$ cat config.mk
export PLATFORM = asap7
export DESIGN_NAME = uart_core
export DESIGN_NICKNAME = d
export VERILOG_FILES = /design/src/rtl/uart_core.sv
export SDC_FILE = /design/constraint.sdc
export NUM_CORES = 1
export LEC_CHECK = 0
export BUFFER_PORTS_ARGS = -buffer_cell BUFx2_ASAP7_75t_R
export CAP_MARGIN = 30
export CORE_MARGIN = 0.5
export CORE_UTILIZATION = 55
export CORNER = BC
export CTS_CLUSTER_SIZE = 25
export DETAILED_ROUTE_END_ITERATION = 6
export PLACE_DENSITY = 0.79
export SLEW_MARGIN = 20
export SYNTH_ARGS = -nofsm -noshare
export SYNTH_HDL_FRONTEND = slang
export SYNTH_SLANG_ARGS = --single-unit
$ cat constraint.sdc
# times in ps, capacitances in fF
create_clock -name clk -period 290 [get_ports clk]
set_input_delay 58 -clock clk [delete_from_list [all_inputs] [get_ports clk]]
set_output_delay 58 -clock clk [all_outputs]
set_load 5 [all_outputs]
$ cat src/rtl/uart_core.sv
// Full-duplex UART: transmitter and receiver FSMs sharing one baud configuration.
// Define UART_CORE_PARITY_EN to add a parity bit whose sense is set by PARITY_ODD.
module uart_core #(
    parameter int unsigned SIZE       = 8,
    parameter int unsigned BAUD_RATE  = 115200,
    parameter int unsigned CLK_FREQ   = 1000000,
    parameter int unsigned BAUD_COUNT = CLK_FREQ / BAUD_RATE,
    parameter int unsigned STOP_BITS  = 1,
    parameter int unsigned PARITY_ODD = 0
) (
    input  logic            clk,
    input  logic            rst,
    input  logic [SIZE-1:0] data_in,
    input  logic            tx_en,
    input  logic            loopback,
    input  logic            rx,
    output logic            tx,
    output logic            tx_busy,
    output logic [SIZE-1:0] data_out,
    output logic            rx_done,
    output logic            frame_err,
    output logic            parity_err
);
    localparam int unsigned   CW        = $clog2(BAUD_COUNT);
    localparam int unsigned   BW        = $clog2(SIZE);
    localparam logic [CW-1:0] BAUD_LAST = CW'(BAUD_COUNT - 1);
    localparam logic [CW-1:0] HALF_LAST = CW'(BAUD_COUNT / 2 - 1);
    localparam logic [BW-1:0] DATA_LAST = BW'(SIZE - 1);
    localparam logic [BW-1:0] STOP_LAST = BW'(STOP_BITS - 1);

    if (SIZE < 5 || SIZE > 9 || BAUD_COUNT < 4 || STOP_BITS < 1 || STOP_BITS > 2 ||
        PARITY_ODD > 1) begin : g_cfg_check
        $error("uart_core: unsupported parameter set");
    end

    typedef enum logic [2:0] {
        TxIdle, TxStart, TxData,
`ifdef UART_CORE_PARITY_EN
        TxParity,
`endif
        TxStop
    } tx_state_e;

    typedef enum logic [2:0] {
        RxIdle, RxStart, RxData,
`ifdef UART_CORE_PARITY_EN
        RxParity,
`endif
        RxStop
    } rx_state_e;

    tx_state_e       tx_state_q, tx_state_d;
    logic [CW-1:0]   tx_cnt_q, tx_cnt_d;
    logic [BW-1:0]   tx_bit_q, tx_bit_d;
    logic [SIZE-1:0] tx_shift_q, tx_shift_d;
    logic            tx_q, tx_d, tx_busy_q, tx_busy_d, tx_bit_end;

    rx_state_e       rx_state_q, rx_state_d;
    logic [CW-1:0]   rx_cnt_q, rx_cnt_d;
    logic [BW-1:0]   rx_bit_q, rx_bit_d;
    logic [SIZE-1:0] rx_shift_q, rx_shift_d, data_out_q, data_out_d;
    logic            rx_s1_q, rx_s2_q, rx_h_q, rx_fall, rx_sample;
    logic            rx_done_q, rx_done_d, frame_err_q, frame_err_d;

`ifdef UART_CORE_PARITY_EN
    localparam logic PAR_ODD = (PARITY_ODD != 0);
    logic tx_par_q, tx_par_d, rx_par_q, rx_par_d, parity_err_q, parity_err_d;
`endif

    always_comb begin
        tx_state_d = tx_state_q;
        tx_cnt_d   = tx_cnt_q;
        tx_bit_d   = tx_bit_q;
        tx_shift_d = tx_shift_q;
        tx_d       = tx_q;
        tx_busy_d  = tx_busy_q;
`ifdef UART_CORE_PARITY_EN
        tx_par_d   = tx_par_q;
`endif
        tx_bit_end = (tx_cnt_q == BAUD_LAST);
        if (tx_state_q != TxIdle) tx_cnt_d = tx_bit_end ? '0 : tx_cnt_q + CW'(1);
        unique case (tx_state_q)
            TxIdle: if (tx_en) begin
                tx_shift_d = data_in;
`ifdef UART_CORE_PARITY_EN
                tx_par_d   = (^data_in) ^ PAR_ODD;
`endif
                tx_cnt_d   = '0;
                tx_bit_d   = '0;
                tx_d       = 1'b0;
                tx_busy_d  = 1'b1;
                tx_state_d = TxStart;
            end
            TxStart: if (tx_bit_end) begin
                tx_d       = tx_shift_q[0];
                tx_state_d = TxData;
            end
            TxData: if (tx_bit_end) begin
                if (tx_bit_q == DATA_LAST) begin
                    tx_bit_d   = '0;
`ifdef UART_CORE_PARITY_EN
                    tx_d       = tx_par_q;
                    tx_state_d = TxParity;
`else
                    tx_d       = 1'b1;
                    tx_state_d = TxStop;
`endif
                end else begin
                    tx_bit_d   = tx_bit_q + BW'(1);
                    tx_shift_d = tx_shift_q >> 1;
                    tx_d       = tx_shift_q[1];
                end
            end
`ifdef UART_CORE_PARITY_EN
            TxParity: if (tx_bit_end) begin
                tx_d       = 1'b1;
                tx_state_d = TxStop;
            end
`endif
            TxStop: if (tx_bit_end) begin
                if (tx_bit_q == STOP_LAST) begin
                    tx_busy_d  = 1'b0;
                    tx_state_d = TxIdle;
                end else begin
                    tx_bit_d = tx_bit_q + BW'(1);
                end
            end
            default: tx_state_d = TxIdle;
        endcase
    end

    assign rx_fall = rx_h_q & ~rx_s2_q;

    always_comb begin
        rx_state_d  = rx_state_q;
        rx_cnt_d    = rx_cnt_q;
        rx_bit_d    = rx_bit_q;
        rx_shift_d  = rx_shift_q;
        data_out_d  = data_out_q;
        rx_done_d   = 1'b0;
        frame_err_d = frame_err_q;
`ifdef UART_CORE_PARITY_EN
        rx_par_d     = rx_par_q;
        parity_err_d = parity_err_q;
`endif
        // Start bit is sampled at its midpoint; every later bit a full period after that.
        rx_sample = (rx_state_q == RxStart) ? (rx_cnt_q == HALF_LAST) : (rx_cnt_q == BAUD_LAST);
        if (rx_state_q != RxIdle) rx_cnt_d = rx_sample ? '0 : rx_cnt_q + CW'(1);
        unique case (rx_state_q)
            RxIdle: if (rx_fall) begin
                rx_cnt_d   = '0;
                rx_state_d = RxStart;
            end
            RxStart: if (rx_sample) begin
                rx_bit_d   = '0;
                rx_state_d = rx_s2_q ? RxIdle : RxData;
            end
            RxData: if (rx_sample) begin
                rx_shift_d = {rx_s2_q, rx_shift_q[SIZE-1:1]};
                if (rx_bit_q == DATA_LAST) begin
                    rx_bit_d   = '0;
`ifdef UART_CORE_PARITY_EN
                    rx_state_d = RxParity;
`else
                    rx_state_d = RxStop;
`endif
                end else begin
                    rx_bit_d = rx_bit_q + BW'(1);
                end
            end
`ifdef UART_CORE_PARITY_EN
            RxParity: if (rx_sample) begin
                rx_par_d   = rx_s2_q;
                rx_state_d = RxStop;
            end
`endif
            RxStop: if (rx_sample) begin
                data_out_d  = rx_shift_q;
                frame_err_d = ~rx_s2_q;
`ifdef UART_CORE_PARITY_EN
                parity_err_d = ((^rx_shift_q) ^ rx_par_q) != PAR_ODD;
`endif
                rx_done_d   = 1'b1;
                rx_state_d  = RxIdle;
            end
            default: rx_state_d = RxIdle;
        endcase
    end

    always_ff @(posedge clk or negedge rst) begin
        if (!rst) begin
            tx_state_q  <= TxIdle;
            tx_cnt_q    <= '0;
            tx_bit_q    <= '0;
            tx_shift_q  <= '0;
            tx_q        <= 1'b1;
            tx_busy_q   <= 1'b0;
            rx_s1_q     <= 1'b1;
            rx_s2_q     <= 1'b1;
            rx_h_q      <= 1'b1;
            rx_state_q  <= RxIdle;
            rx_cnt_q    <= '0;
            rx_bit_q    <= '0;
            rx_shift_q  <= '0;
            data_out_q  <= '0;
            rx_done_q   <= 1'b0;
            frame_err_q <= 1'b0;
`ifdef UART_CORE_PARITY_EN
            tx_par_q     <= 1'b0;
            rx_par_q     <= 1'b0;
            parity_err_q <= 1'b0;
`endif
        end else begin
            tx_state_q  <= tx_state_d;
            tx_cnt_q    <= tx_cnt_d;
            tx_bit_q    <= tx_bit_d;
            tx_shift_q  <= tx_shift_d;
            tx_q        <= tx_d;
            tx_busy_q   <= tx_busy_d;
            rx_s1_q     <= loopback ? tx_q : rx;
            rx_s2_q     <= rx_s1_q;
            rx_h_q      <= rx_s2_q;
            rx_state_q  <= rx_state_d;
            rx_cnt_q    <= rx_cnt_d;
            rx_bit_q    <= rx_bit_d;
            rx_shift_q  <= rx_shift_d;
            data_out_q  <= data_out_d;
            rx_done_q   <= rx_done_d;
            frame_err_q <= frame_err_d;
`ifdef UART_CORE_PARITY_EN
            tx_par_q     <= tx_par_d;
            rx_par_q     <= rx_par_d;
            parity_err_q <= parity_err_d;
`endif
        end
    end

    assign tx        = tx_q;
    assign tx_busy   = tx_busy_q;
    assign data_out  = data_out_q;
    assign rx_done   = rx_done_q;
    assign frame_err = frame_err_q;
`ifdef UART_CORE_PARITY_EN
    assign parity_err = parity_err_q;
`else
    assign parity_err = 1'b0;
`endif

endmodule

---- After elaboration in Yosys (flattened, before gate mapping) ----
Cells that the tools add are included.
word-level totals
  input port bits ......................... 13
  register bits after elaboration ......... 49
  memories kept ........................... 0
  word-level logic and storage cells ...... 113
  output and inout bits ................... 13
  bits in latches ......................... 0
  bits in writable memories ............... 0
  memory bits (read-only) ................. 0
operators by class
  div/mod/pow operators ................... 0
  multiply operators ...................... 0
  reduce and logical (&&, ||, !) cells .... 19
  equal/unequal tests ..................... 24
  muxes and demuxes ....................... 48
  shift-type cells ........................ 0
  bitwise gates (word level) .............. 2
  order comparisons ....................... 0
  add/sub/neg operators ................... 4
operators with widths
  cell                   number
  $mux W3                26
  $ne A2 B2 Y1 const B   13
  $mux W8                3
  $pmux W3 S4            2
  $pmux W8 S2            1
  $eq A3 B2 Y1 const B   5
  $add A3 B1 Y3 const B  4
  $eq A3 B3 Y1 const B   4
  $reduce_and A4 Y1      3
  $reduce_bool A3 Y1     4
  $mux W1                11
  $reduce_and A5 Y1      2
  $logic_not A3 Y1       3
  $pmux W3 S3            1
  $eq A3 B1 Y1 const B   2
  $pmux W3 S2            1
  $reduce_and A6 Y1      1
  $reduce_bool A2 Y1     3
  $reduce_and A2 Y1      2
  $pmux W1 S3            1
  $reduce_and A3 Y1      1
  $mux W2                1
  $pmux W1 S2            1
  $and A1 B1 Y1          1
  $not A1 Y1             1

---- Logic depth before layout (Yosys ltp) ----
Gate-level depths: netlist (run 1).
  word-level depth ........................ 6
  gate-level depth with buffers ........... 6
  mapped depth without buffers ............ 5

---- Worst setup path before layout (run 1) ----
OpenSTA, ideal clock, no wires.
  kind .................................... reg-to-reg
  from .................................... register rx_cnt_q[0]
  to ...................................... register data_out_q[0] (netlist: data_out[0])
  data required time ...................... 275.3 ps
  arrival ................................. 156.9 ps
  buffers on the path ..................... 1
  period minus slack after synthesis ...... 171.6 ps
  slack ................................... 118.4 ps
  setup time .............................. 14.7 ps
  cell stages (with the launch flop) ...... 6
  path through ............................ DFFASRHQNx1 OR4x2 OR2x6 INVx8 BUFx12f OA21x2
between the ends
  cells in the longest elaborated chain, start to end .. 3
  elaborated cells on any way between the ends .. 4
  those cells by class .................... eq/ne: 2; mux: 1; reduce/logical: 1
RTL lines
  item                                          RTL line  source
  from (decl)                                   59        logic [CW-1:0] rx_cnt_q, rx_cnt_d;
  from (signal assigned)                        224       rx_cnt_q <= rx_cnt_d;
  $eq A3 B3 Y1 or $eq A3 B2 Y1 (tied branches)  147       rx_sample = (rx_state_q == RxStart) ? (rx_cnt_q == HALF_LAST) : (rx_cnt_q == BAUD_LAST);
  $mux W1 (*)                                   147
  $reduce_and A2 Y1 (no source line) (*)        --
  to (signal assigned)                          227       data_out_q <= data_out_d;
  to (decl)                                     61        logic [SIZE-1:0] rx_shift_q, rx_shift_d, data_out_q, data_out_d;
Every way passes the cells marked *; elsewhere a longest branch is shown, timed or not.
A chain may end at the register's enable or synchronous reset.

---- Worst setup path in the final report (run 1) ----
  from .................................... register tx_state_q[1]
  to ...................................... register tx_q (netlist: tx)
between the ends
  cells in the longest elaborated chain, start to end .. 3
  elaborated cells on any way between the ends .. 9
  those cells by class .................... eq/ne: 5; mux: 1; reduce/logical: 3
RTL lines
  item                                                                 RTL line  source
  from (decl)                                                          52        tx_state_e tx_state_q, tx_state_d;
  from (signal assigned)                                               192       tx_state_q <= TxIdle;
  from (signal assigned)                                               214       tx_state_q <= tx_state_d;
  $eq A3 B1 Y1, or another cell as far along                           82        unique case (tx_state_q)
  $ne A2 B2 Y1 (no source line) or $reduce_bool A3 Y1 (tied branches)  --
  $reduce_and A4 Y1 (no source line)                                   --
  to (signal assigned)                                                 218       tx_q <= tx_d;
  to (decl)                                                            56        logic tx_q, tx_d, tx_busy_q, tx_busy_d, tx_bit_end;
Parallel ways exist; a longest one is shown, timed or not.

==> flow_summary.json, run 1 <==
{
  "coreArea_um2": 61.7,
  "seq_power_share_pct": 45.4,
  "place_area_um2": 39.5,
  "syn_to_final_growth_pct": 15.9,
  "setup_violations": 0,
  "avgSynthCellArea_um2": 0.151,
  "gr-max-usage-layer": "M2",
  "synth.distinct_cells": 35,
  "fin_area_um2": 40.2,
  "power_mw": 0.964,
  "internal_power_mw": 0.586,
  "die_width_um": 8.94,
  "yosys_warnings": 1,
  "preCtsSetupSlack_ps": 82.7,
  "cp_data_required_time_ps": 318,
  "worst_skew_pair.late_latency_ps": 42,
  "irDropWorstVdd_mv": 3.88,
  "finalWirelength_um": 495,
  "dieArea_um2": 80.0,
  "remaining_drc_errors": 0,
  "rsz0062_at_grt": "false",
  "cp-start-kind": "flop",
  "p_clk_share_pct": 13.7,
  "antenna_cells": 0,
  "seq_area_frac_synth_pct": 51.3,
  "worst_pin_slew_ps": 116,
  "cts.sinks": 47,
  "gp_congestion": 0.531,
  "std_cell_rows": 29,
  "fin_skew_ps": 5.11,
  "final_nets": 315,
  "grt_max_degree": 35,
  "initial_utilization_pct": 56.2,
  "status": "finished, final reports clean",
  "worstSetupPathType": "reg -> reg",
  "firstDrtPassIters": 2,
  "ctsResizeCount": 0,
  "grt_pass1_vias": 2041,
  "cts_buffer_depth": 2,
  "max_stage_delay_ps": 76,
  "slowest_stage": "DFFASRHQNx1",
  "hold_viol": 0,
  "cts_tree": "built",
  "synthCells": 230,
  "drt-initial-drc-count": 33,
  "postRouteAntennaNets": 0,
  "place_hpwl_um": 366,
  "path_clk_slew_ps": 30,
  "p_per_area_mw_per_mm2": 24000,
  "swShare_pct": 39.2,
  "power.share.combinational_pct": 40.9,
  "relSlewSlack_pct": 63.8,
  "m3_usage_pct": 17.3,
  "wl_per_cell_um": 1.37,
  "grt_pass1_wl_um": 847,
  "io_buffer_count": 24,
  "drive_gt1_share_pct": 29.7,
  "p_sw_mw": 0.378,
  "tns_ps": 0,
  "via_per_inst": 5.99,
  "min_period_over_period_pct": 73.6,
  "path_max_fanout": 16,
  "period_needed_ps": 214,
  "vias": 2163,
  "grt.overflow.total": 0,
  "worstPathArrival_ps": 241,
  "die_h_um": 8.94,
  "numCtsBuffers": 5,
  "leakagePower_nw": 19.1,
  "htreeDepth": 2,
  "drv_slew": 0,
  "synthArstFlopShare_pct": 100,
  "synthFlopType": "DFFASRHQNx1",
  "io-pin-count": 26,
  "maxCapViolations": 0,
  "ys_seq_elements": 47,
  "use_m2_pct": 18.7,
  "fmax_mhz": 4680,
  "root_buffer": "BUFx2",
  "cts_setup_buffers": 0,
  "setup_ws_ps": 76.4,
  "hold_class": "in -> reg",
  "grt_use_m4_pct": 2.21,
  "hold_buffers": 0,
  "grt_usage_pct": 8.37,
  "critPathCaptureType": "flop",
  "path_cells": "INVx1 > MAJx2 > OA21x2 > AO21x1",
  "netlist_area_um2": 34.7
}
final timing paths:
check | startpoint | end | slack, ps | cells after the start
setup reg to reg | tx_state_q[1] | tx | 76 | 4
setup / recovery | tx_state_q[1] | tx | 76 | 4
max in group asynchronous | rst | rx_shift_q[0] | 198 | 2
hold / removal | data_in[7] | tx_shift_q[7] | 27 | 2
hold reg to reg | rx_s1_q | rx_s2_q | 29 | 1
min in group asynchronous | rst | rx_cnt_q[0] | 29 | 1
power groups by stage:
| stage | registers (mW) | logic (mW) | clock network (mW) |
|---|---|---|---|
| global placement | 0.443 | 0.389 | 0 |
| finish | 0.437 | 0.395 | 0.132 |
| detailed placement | 0.444 | 0.394 | 0 |
| floorplan | 0.421 | 0.361 | 0 |
| CTS | 0.437 | 0.395 | 0.134 |
| global route | 0.443 | 0.412 | 0.140 |
cells in the final DEF, fill, tap and decap left out, drive strengths merged:
cell type,synthesis,layout
DFFASRHQN,47,47
TIEHI,1,47
INV,32,33
BUF,6,32
AOI21,18,18
AND2,17,17
OA21,15,15
NAND2,15,15
NOR2,14,14
AO21,14,14
OR3,9,9
OA211,8,8
OAI21,7,7
AND3,6,6
OR2,6,6
OR4,4,4
AND4,2,2
XOR2,1,1
OAI22,1,1
XNOR2,1,1
OA22,1,1
AO22,1,1
MAJ,1,1
AOI22,1,1
AOI211,1,1
TIELO,1,1
Yosys cell counts (all sizes together) (6+ instances only):
| cell type | number | area (µm²) |
|---|---|---|
| DFFASRHQN | 47 | 17.8 |
| INV | 32 | 1.50 |
| AOI21 | 18 | 2.10 |
| AND2 | 17 | 1.49 |
| NAND2 | 15 | 1.37 |
| OA21 | 15 | 1.53 |
| AO21 | 14 | 1.22 |
| NOR2 | 14 | 1.22 |
| OR3 | 9 | 0.846 |
| OA211 | 8 | 0.933 |
| OAI21 | 7 | 0.816 |
| AND3 | 6 | 0.525 |
| BUF | 6 | 0.773 |
| OR2 | 6 | 0.612 |
registers in the layout, indices dropped and copies added (netlist names), 3 cells and up:
name	flops
rx_shift_q	8
rx_bit_q	3
rx_cnt_q	3
tx_cnt_q	3
data_out	8
tx_shift_q	8
tx_bit_q	3
layout make-up:
cell class | instances | area, µm²
clock buffers | 7 | 0.671
clock inverters | 1 | 0.0875
fillers | 338 | 21.5
inverters | 32 | 1.50
multi-input cells | 143 | 14.5
flip-flops and latches | 47 | 17.8
well taps | 58 | 1.69
tie cells | 48 | 2.10
repair buffers | 25 | 1.84
stage by stage:
step           std cells  hold slack [ps]  utilization, %
3_3_place_gp         353             32.0            63.9
6_report             361             27.1            65.2
2_1_floorplan        276             30.8               -
4_1_cts              361             26.1            65.2
3_5_place_dp         353             31.8            63.9
5_1_grt              361             24.1            65.2
cells by family after synthesis:
| group | share of synthesized area (%) |
|---|---|
| XOR/XNOR | 0.924 |
| adder cells (fa/ha/maj) | 0.378 |
| flip-flops | 51.3 |
| AND/OR/NAND/NOR | 19.4 |
| buffers and inverters | 6.55 |
| other | 0.252 |
| AO/OA/AOI/OAI | 21.2 |
critical path, delay by kind of cell (launching register included):
kind	cells	cell delay, ps
buffers and inverters	1	62
AO/OA/AOI/OAI	2	27
flip-flops	1	76
adder cells (fa/ha/maj)	1	33
per-layer routing:
metal	wire length, µm	share of wire (%)
M2	187	38
M3	264	53
M4	29	5.9
M5	13	2.6
M6	0	0
M7	0	0
(Power assumes the default switching activity.)
==> inputs of run 2 (changes only) <==
--- a/config.mk
+++ b/config.mk
@@ -5,6 +5,7 @@
 export SDC_FILE = /design/constraint.sdc
 export NUM_CORES = 1
 export LEC_CHECK = 0
+export ABC_AREA = 1
 export BUFFER_PORTS_ARGS = -buffer_cell BUFx2_ASAP7_75t_R
 export CAP_MARGIN = 30
 export CORE_MARGIN = 0.5
@@ -12,7 +13,7 @@
 export CORNER = BC
 export CTS_CLUSTER_SIZE = 25
 export DETAILED_ROUTE_END_ITERATION = 6
-export PLACE_DENSITY = 0.79
+export PLACE_DENSITY = 0.78
 export SLEW_MARGIN = 20
 export SYNTH_ARGS = -nofsm -noshare
 export SYNTH_HDL_FRONTEND = slang
==> constraint.sdc (replaced) <==
# times in ps, capacitances in fF
create_clock -name clk -period 200 [get_ports clk]
set_input_delay 40 -clock clk [delete_from_list [all_inputs] [get_ports clk]]
set_output_delay 40 -clock clk [all_outputs]
set_load 5 [all_outputs]
==> run 2 against run 1 <==
Net effect:
- design area up 11%
- cell count increased by 14%
- via count is 11% higher
- core utilization up 1.4 points
- register-to-register slack lost 61 ps
- sequential power grew 4%
- non-clock buffer count grew 10
- fmax grew 16%
- largest power group unchanged
- highest routed layer unchanged
==> flow_summary.json, run 2 <==
{
  "status": "finished, final reports clean",
  "drv_slew": 0,
  "power_mw": 1.06,
  "die_h_um": 9.35,
  "synth.distinct_cells": 29,
  "hold_class": "in -> reg",
  "cts.sinks": 47,
  "cp_data_required_time_ps": 230,
  "path_clk_slew_ps": 34,
  "m4_length_um": 29,
  "std_cell_rows": 30,
  "grt_pass1_wl_um": 953,
  "synth.area.top_cells": "DFFASRHQNx1, OAI21x1, NAND2x1",
  "cts_setup_buffers": 0,
  "yosys_warnings": 1,
  "swShare_pct": 43.3,
  "io_buffer_count": 24,
  "p_clk_share_pct": 16.6,
  "final_cell_mix": "DFFASRHQNx1, TIEHIx1, INVx1",
  "dieArea_um2": 87.4,
  "worstSetupPathType": "reg -> reg",
  "setup_violations": 0,
  "seq_power_share_pct": 43.0,
  "holdCritStartpoint": "rx",
  "htreeDepth": 2,
  "hold_buffers": 0,
  "p_per_area_mw_per_mm2": 23800,
  "initial_utilization_pct": 57.3,
  "fmax_mhz": 5420,
  "numCtsBuffers": 5,
  "reg2reg_depth": 5,
  "drt-initial-drc-count": 25,
  "die_width_um": 9.35,
  "endpoint": "rx_shift_q[6]",
  "path_max_fanout": 12,
  "hold_viol": 0,
  "syn_to_final_growth_pct": 16.1,
  "drive_gt1_share_pct": 23.6,
  "irDropWorstVdd_mv": 6.19,
  "synthTopCellsByCount": "DFFASRHQNx1, INVx1, NAND2x1, OAI21x1, NOR2x1",
  "synthCells": 271,
  "grt.overflow.total": 0,
  "worst_pin_slew_ps": 82.9,
  "reg2reg_slack_ps": 15,
  "remaining_drc_errors": 0,
  "gp_congestion": 0.546,
  "coreArea_um2": 66.9,
  "final_nets": 364,
  "critPathCaptureType": "flop",
  "place_hpwl_um": 430,
  "wl_m3_um": 296,
  "relSlewSlack_pct": 74.1,
  "vias": 2411,
  "finalWirelength_um": 553,
  "leakagePower_nw": 21.8,
  "worst_skew_pair.late_latency_ps": 43,
  "maxCapViolations": 0,
  "fin_util_pct": 66.5,
  "min_period_over_period_pct": 92.3,
  "fin_skew_ps": 5.07,
  "seq_area_frac_synth_pct": 46.5,
  "cts_tree": "built",
  "rr_startpoint": "rx_state_q[0]",
  "ctsResizeCount": 0,
  "grt_max_degree": 24,
  "synth_top_cell_by_area": "DFFASRHQNx1",
  "wl_per_cell_um": 1.34,
  "yosysMostFrequentCell": "DFFASRHQNx1",
  "synthFlopType": "DFFASRHQNx1",
  "r2r-end": "rx_shift_q[6]",
  "power.share.combinational_pct": 40.5,
  "root_buffer": "BUFx2",
  "final_cell_count_no_fill": 412,
  "drt-m2-wl_um": 215,
  "rsz0062_at_grt": "false",
  "netlist_area_um2": 38.3,
  "nFillCells": 369,
  "io-pin-count": 26,
  "antenna_cells": 0,
  "synth_top_area_share_pct": 46.5,
  "via_per_inst": 5.85,
  "ys_seq_elements": 47,
  "cts_buffer_depth": 2,
  "internal_power_mw": 0.600,
  "dp_cells": 403,
  "grt_usage_pct": 8.35,
  "worstPathArrival_ps": 214,
  "synthArstFlopShare_pct": 100,
  "critPathLaunch": "rx_state_q[0]",
  "avgSynthCellArea_um2": 0.141,
  "cp-start-kind": "flop",
  "period_needed_ps": 185,
  "tns_ps": 0,
  "grt_pass1_vias": 2250,
  "firstDrtPassIters": 3,
  "postRouteAntennaNets": 0,
  "p_sw_mw": 0.458
}
-- run 2: power groups by stage --
stage | sequential (mW) | combinational, mW | clock, mW
final | 0.454 | 0.428 | 0.175
after global routing | 0.459 | 0.447 | 0.187
after CTS | 0.455 | 0.429 | 0.176
after detailed placement | 0.464 | 0.427 | 0
after global placement | 0.462 | 0.422 | 0
after floorplan | 0.445 | 0.378 | 0
-- run 2: per-stage QoR --
stage | hold WS [ps] | setup slack, ps | instance area (µm²)
after floorplan | 14.2 | 23.1 | 40.4
after global placement | 31.4 | 23.8 | 43.8
after detailed placement | 31.1 | 23.4 | 43.8
after CTS | 2.82 | 17.3 | 44.4
after global routing | 6.67 | 10.0 | 44.5
final | 10.0 | 15.4 | 44.5
-- run 2: area by class of cell --
type / instances / area, µm² / area share [%]
tie cells: 48 / 2.10 / 4.72
clock inverters: 3 / 0.277 / 0.622
inverters: 51 / 2.42 / 5.44
repair buffers: 35 / 2.70 / 6.06
clock buffers: 5 / 0.365 / 0.819
flip-flops and latches: 47 / 17.8 / 40.0
multi-input cells: 163 / 17.1 / 38.4
well taps: 60 / 1.75 / 3.93
-- run 2: worst min-delay path by stage --
stage                         end  slack, ps  cells after the start
detailed placement        rx_s2_q         31                      1
floorplan                  rx_h_q         14                      0
global placement          rx_s2_q         31                      1
CTS                 tx_shift_q[4]          3                      1
global route              rx_s1_q          7                      2
finish                    rx_s1_q         10                      2
-- run 2: cell families after synthesis --
kind of cell | share of synthesized area, %
xor+xnor | 0.418
buf+inv | 8.75
simple gates | 20.5
other cells | 0.228
flops | 46.5
compound gates | 23.7
-- run 2: critical path, cell delays in order, from the launching register on --
cell and delay, ps:
DFFASRHQNx1 73, NAND2x2 33, NOR2x1 14, BUFx3 24
NOR2x1 10, AO21x1 13
-- run 2: routing by layer --
layer	track usage, %	share of wire, %	vias to the layer above
M1	-	-	966
M7	0	0	-
M4	2.25	5.2	19
M3	17.2	54	70
M2	19.1	39	1356
M5	2.15	2.0	0
M6	0	0	0
==> inputs of run 3 (changes only) <==
--- a/config.mk
+++ b/config.mk
@@ -14,6 +14,7 @@
 export CTS_CLUSTER_SIZE = 25
 export DETAILED_ROUTE_END_ITERATION = 6
 export PLACE_DENSITY = 0.78
+export RECOVER_POWER = 100
 export SLEW_MARGIN = 20
 export SYNTH_ARGS = -nofsm -noshare
 export SYNTH_HDL_FRONTEND = slang
==> run 3 against run 2 <==
Net effect:
- design area fell by 0.20%
- sequential power about the same
- sequential cell count unchanged
- register-to-register slack barely moved
- highest routed layer unchanged
- cell count unchanged
- combinational power fell by 0.9%
- worst setup slack lost 1.2 ps
==> flow_summary.json, run 3 (same netlist as run 2, synthesis figures left out) <==
{
  "preCtsSetupSlack_ps": 23.4,
  "postRouteAntennaNets": 0,
  "tns_ps": 0,
  "seq_power_share_pct": 43.1,
  "holdCritStartpoint": "rx",
  "root_buffer": "BUFx2",
  "antenna_cells": 0,
  "std_cell_rows": 30,
  "irDropWorstVdd_mv": 6.19,
  "drive_gt1_share_pct": 23.3,
  "p_clk_share_pct": 16.6,
  "leakagePower_nw": 21.6,
  "swShare_pct": 43.3,
  "maxCapViolations": 0,
  "grt_pass1_wl_um": 953,
  "period_needed_ps": 186,
  "coreArea_um2": 66.9,
  "drt-initial-drc-count": 26,
  "cts_buffer_depth": 2,
  "die_h_um": 9.35,
  "htreeDepth": 2,
  "wl_per_cell_um": 1.34,
  "status": "finished, final reports clean",
  "min_period_over_period_pct": 92.9,
  "rsz0062_at_grt": "false",
  "dieArea_um2": 87.4,
  "reg2reg_depth": 6,
  "internal_power_mw": 0.597,
  "finalWirelength_um": 553,
  "relSlewSlack_pct": 74.3,
  "cts_tree": "built",
  "drv_slew": 0,
  "setup_ws_ps": 14.2,
  "nFillCells": 370,
  "grt_usage_pct": 8.35,
  "grt_max_degree": 24,
  "cp_data_required_time_ps": 228,
  "vias": 2411,
  "worst_pin_slew_ps": 82.1,
  "setup_violations": 0,
  "worstSetupPathType": "reg -> reg",
  "final_nets": 364,
  "place_hpwl_um": 430,
  "fmax_mhz": 5380,
  "fin_skew_ps": 5.07,
  "remaining_drc_errors": 0,
  "rr_startpoint": "tx_state_q[1]",
  "critPathLaunch": "tx_state_q[1]",
  "syn_to_final_growth_pct": 15.9,
  "reg2reg_slack_ps": 14,
  "critPathCaptureType": "flop",
  "gp_congestion": 0.546,
  "via_per_inst": 5.85,
  "worstPathArrival_ps": 214,
  "grt.overflow.total": 0,
  "grt_pass1_vias": 2250,
  "hold_viol": 0,
  "p_sw_mw": 0.456,
  "cp-start-kind": "flop",
  "cts.sinks": 47,
  "hold_class": "in -> reg",
  "io_buffer_count": 24,
  "r2r-end": "tx_bit_q[2]",
  "firstDrtPassIters": 3,
  "initial_utilization_pct": 57.3,
  "numCtsBuffers": 5,
  "power.share.combinational_pct": 40.2,
  "path_clk_slew_ps": 32,
  "die_width_um": 9.35,
  "worst_skew_pair.late_latency_ps": 43,
  "path_max_fanout": 6,
  "final_cell_mix": "DFFASRHQNx1, TIEHIx1, INVx1",
  "ctsResizeCount": 0,
  "io-pin-count": 26,
  "p_per_area_mw_per_mm2": 23700,
  "endpoint": "tx_bit_q[2]"
}
## run 3: layout make-up
class                   count  area [µm²]  area share (%)
repair buffers             35        2.62            5.91
clock inverters             3       0.277           0.624
inverters                  51        2.41            5.42
flip-flops and latches     47        17.8            40.1
clock buffers               5       0.365           0.820
multi-input cells         163        17.1            38.5
well taps                  60        1.75            3.94
tie cells                  48        2.10            4.73
## run 3: power groups by stage
stage	combinational, mW	sequential (mW)	clock (mW)
final	0.424	0.454	0.175
after global routing	0.443	0.459	0.187
after CTS	0.429	0.455	0.176
after detailed placement	0.427	0.464	0
after global placement	0.422	0.462	0
after floorplan	0.378	0.445	0
## run 3: stage by stage
stage / power, mW / std cells / cell area (µm²) / util (%) / hold slack, ps
6_report: 1.05 / 412 / 44.4 / 66.4 / 10.0
5_1_grt: 1.09 / 412 / 44.4 / 66.4 / 6.67
4_1_cts: 1.06 / 411 / 44.4 / 66.4 / 2.82
3_5_place_dp: 0.891 / 403 / 43.8 / 65.4 / 31.1
3_3_place_gp: 0.884 / 403 / 43.8 / 65.4 / 31.4
2_1_floorplan: 0.823 / 317 / 40.4 / - / 14.2
## run 3: critical path, stage by stage, from the launching register on
cell and delay, ps:
DFFASRHQNx1 66, BUFx2 28, INVx2 16, AOI21x1 21, INVx1 20, NAND2x1 11, OAI21x1 10
## run 3: how the worst min path moves through the flow
stage	slack, ps	cells past startpoint	end
finish	10	2	rx_s1_q
global route	7	2	rx_s1_q
CTS	3	1	tx_shift_q[4]
global placement	31	1	rx_s2_q
detailed placement	31	1	rx_s2_q
floorplan	14	0	rx_h_q
## run 3: repair_timing
item,CTS,global route
endpoints found under the hold margin,0,1
setup buffers,0,0
hold buffers,0,1
## run 3: per-layer routing
metal	share of wire [%]	up-vias	track usage [%]	wire length [µm]
M1	-	966	-	-
M3	54	70	17.2	296
M4	5.2	19	2.25	29
M5	2.0	0	2.15	11
M2	39	1356	19.1	216
M7	0	-	0	0
M6	0	0	0	0
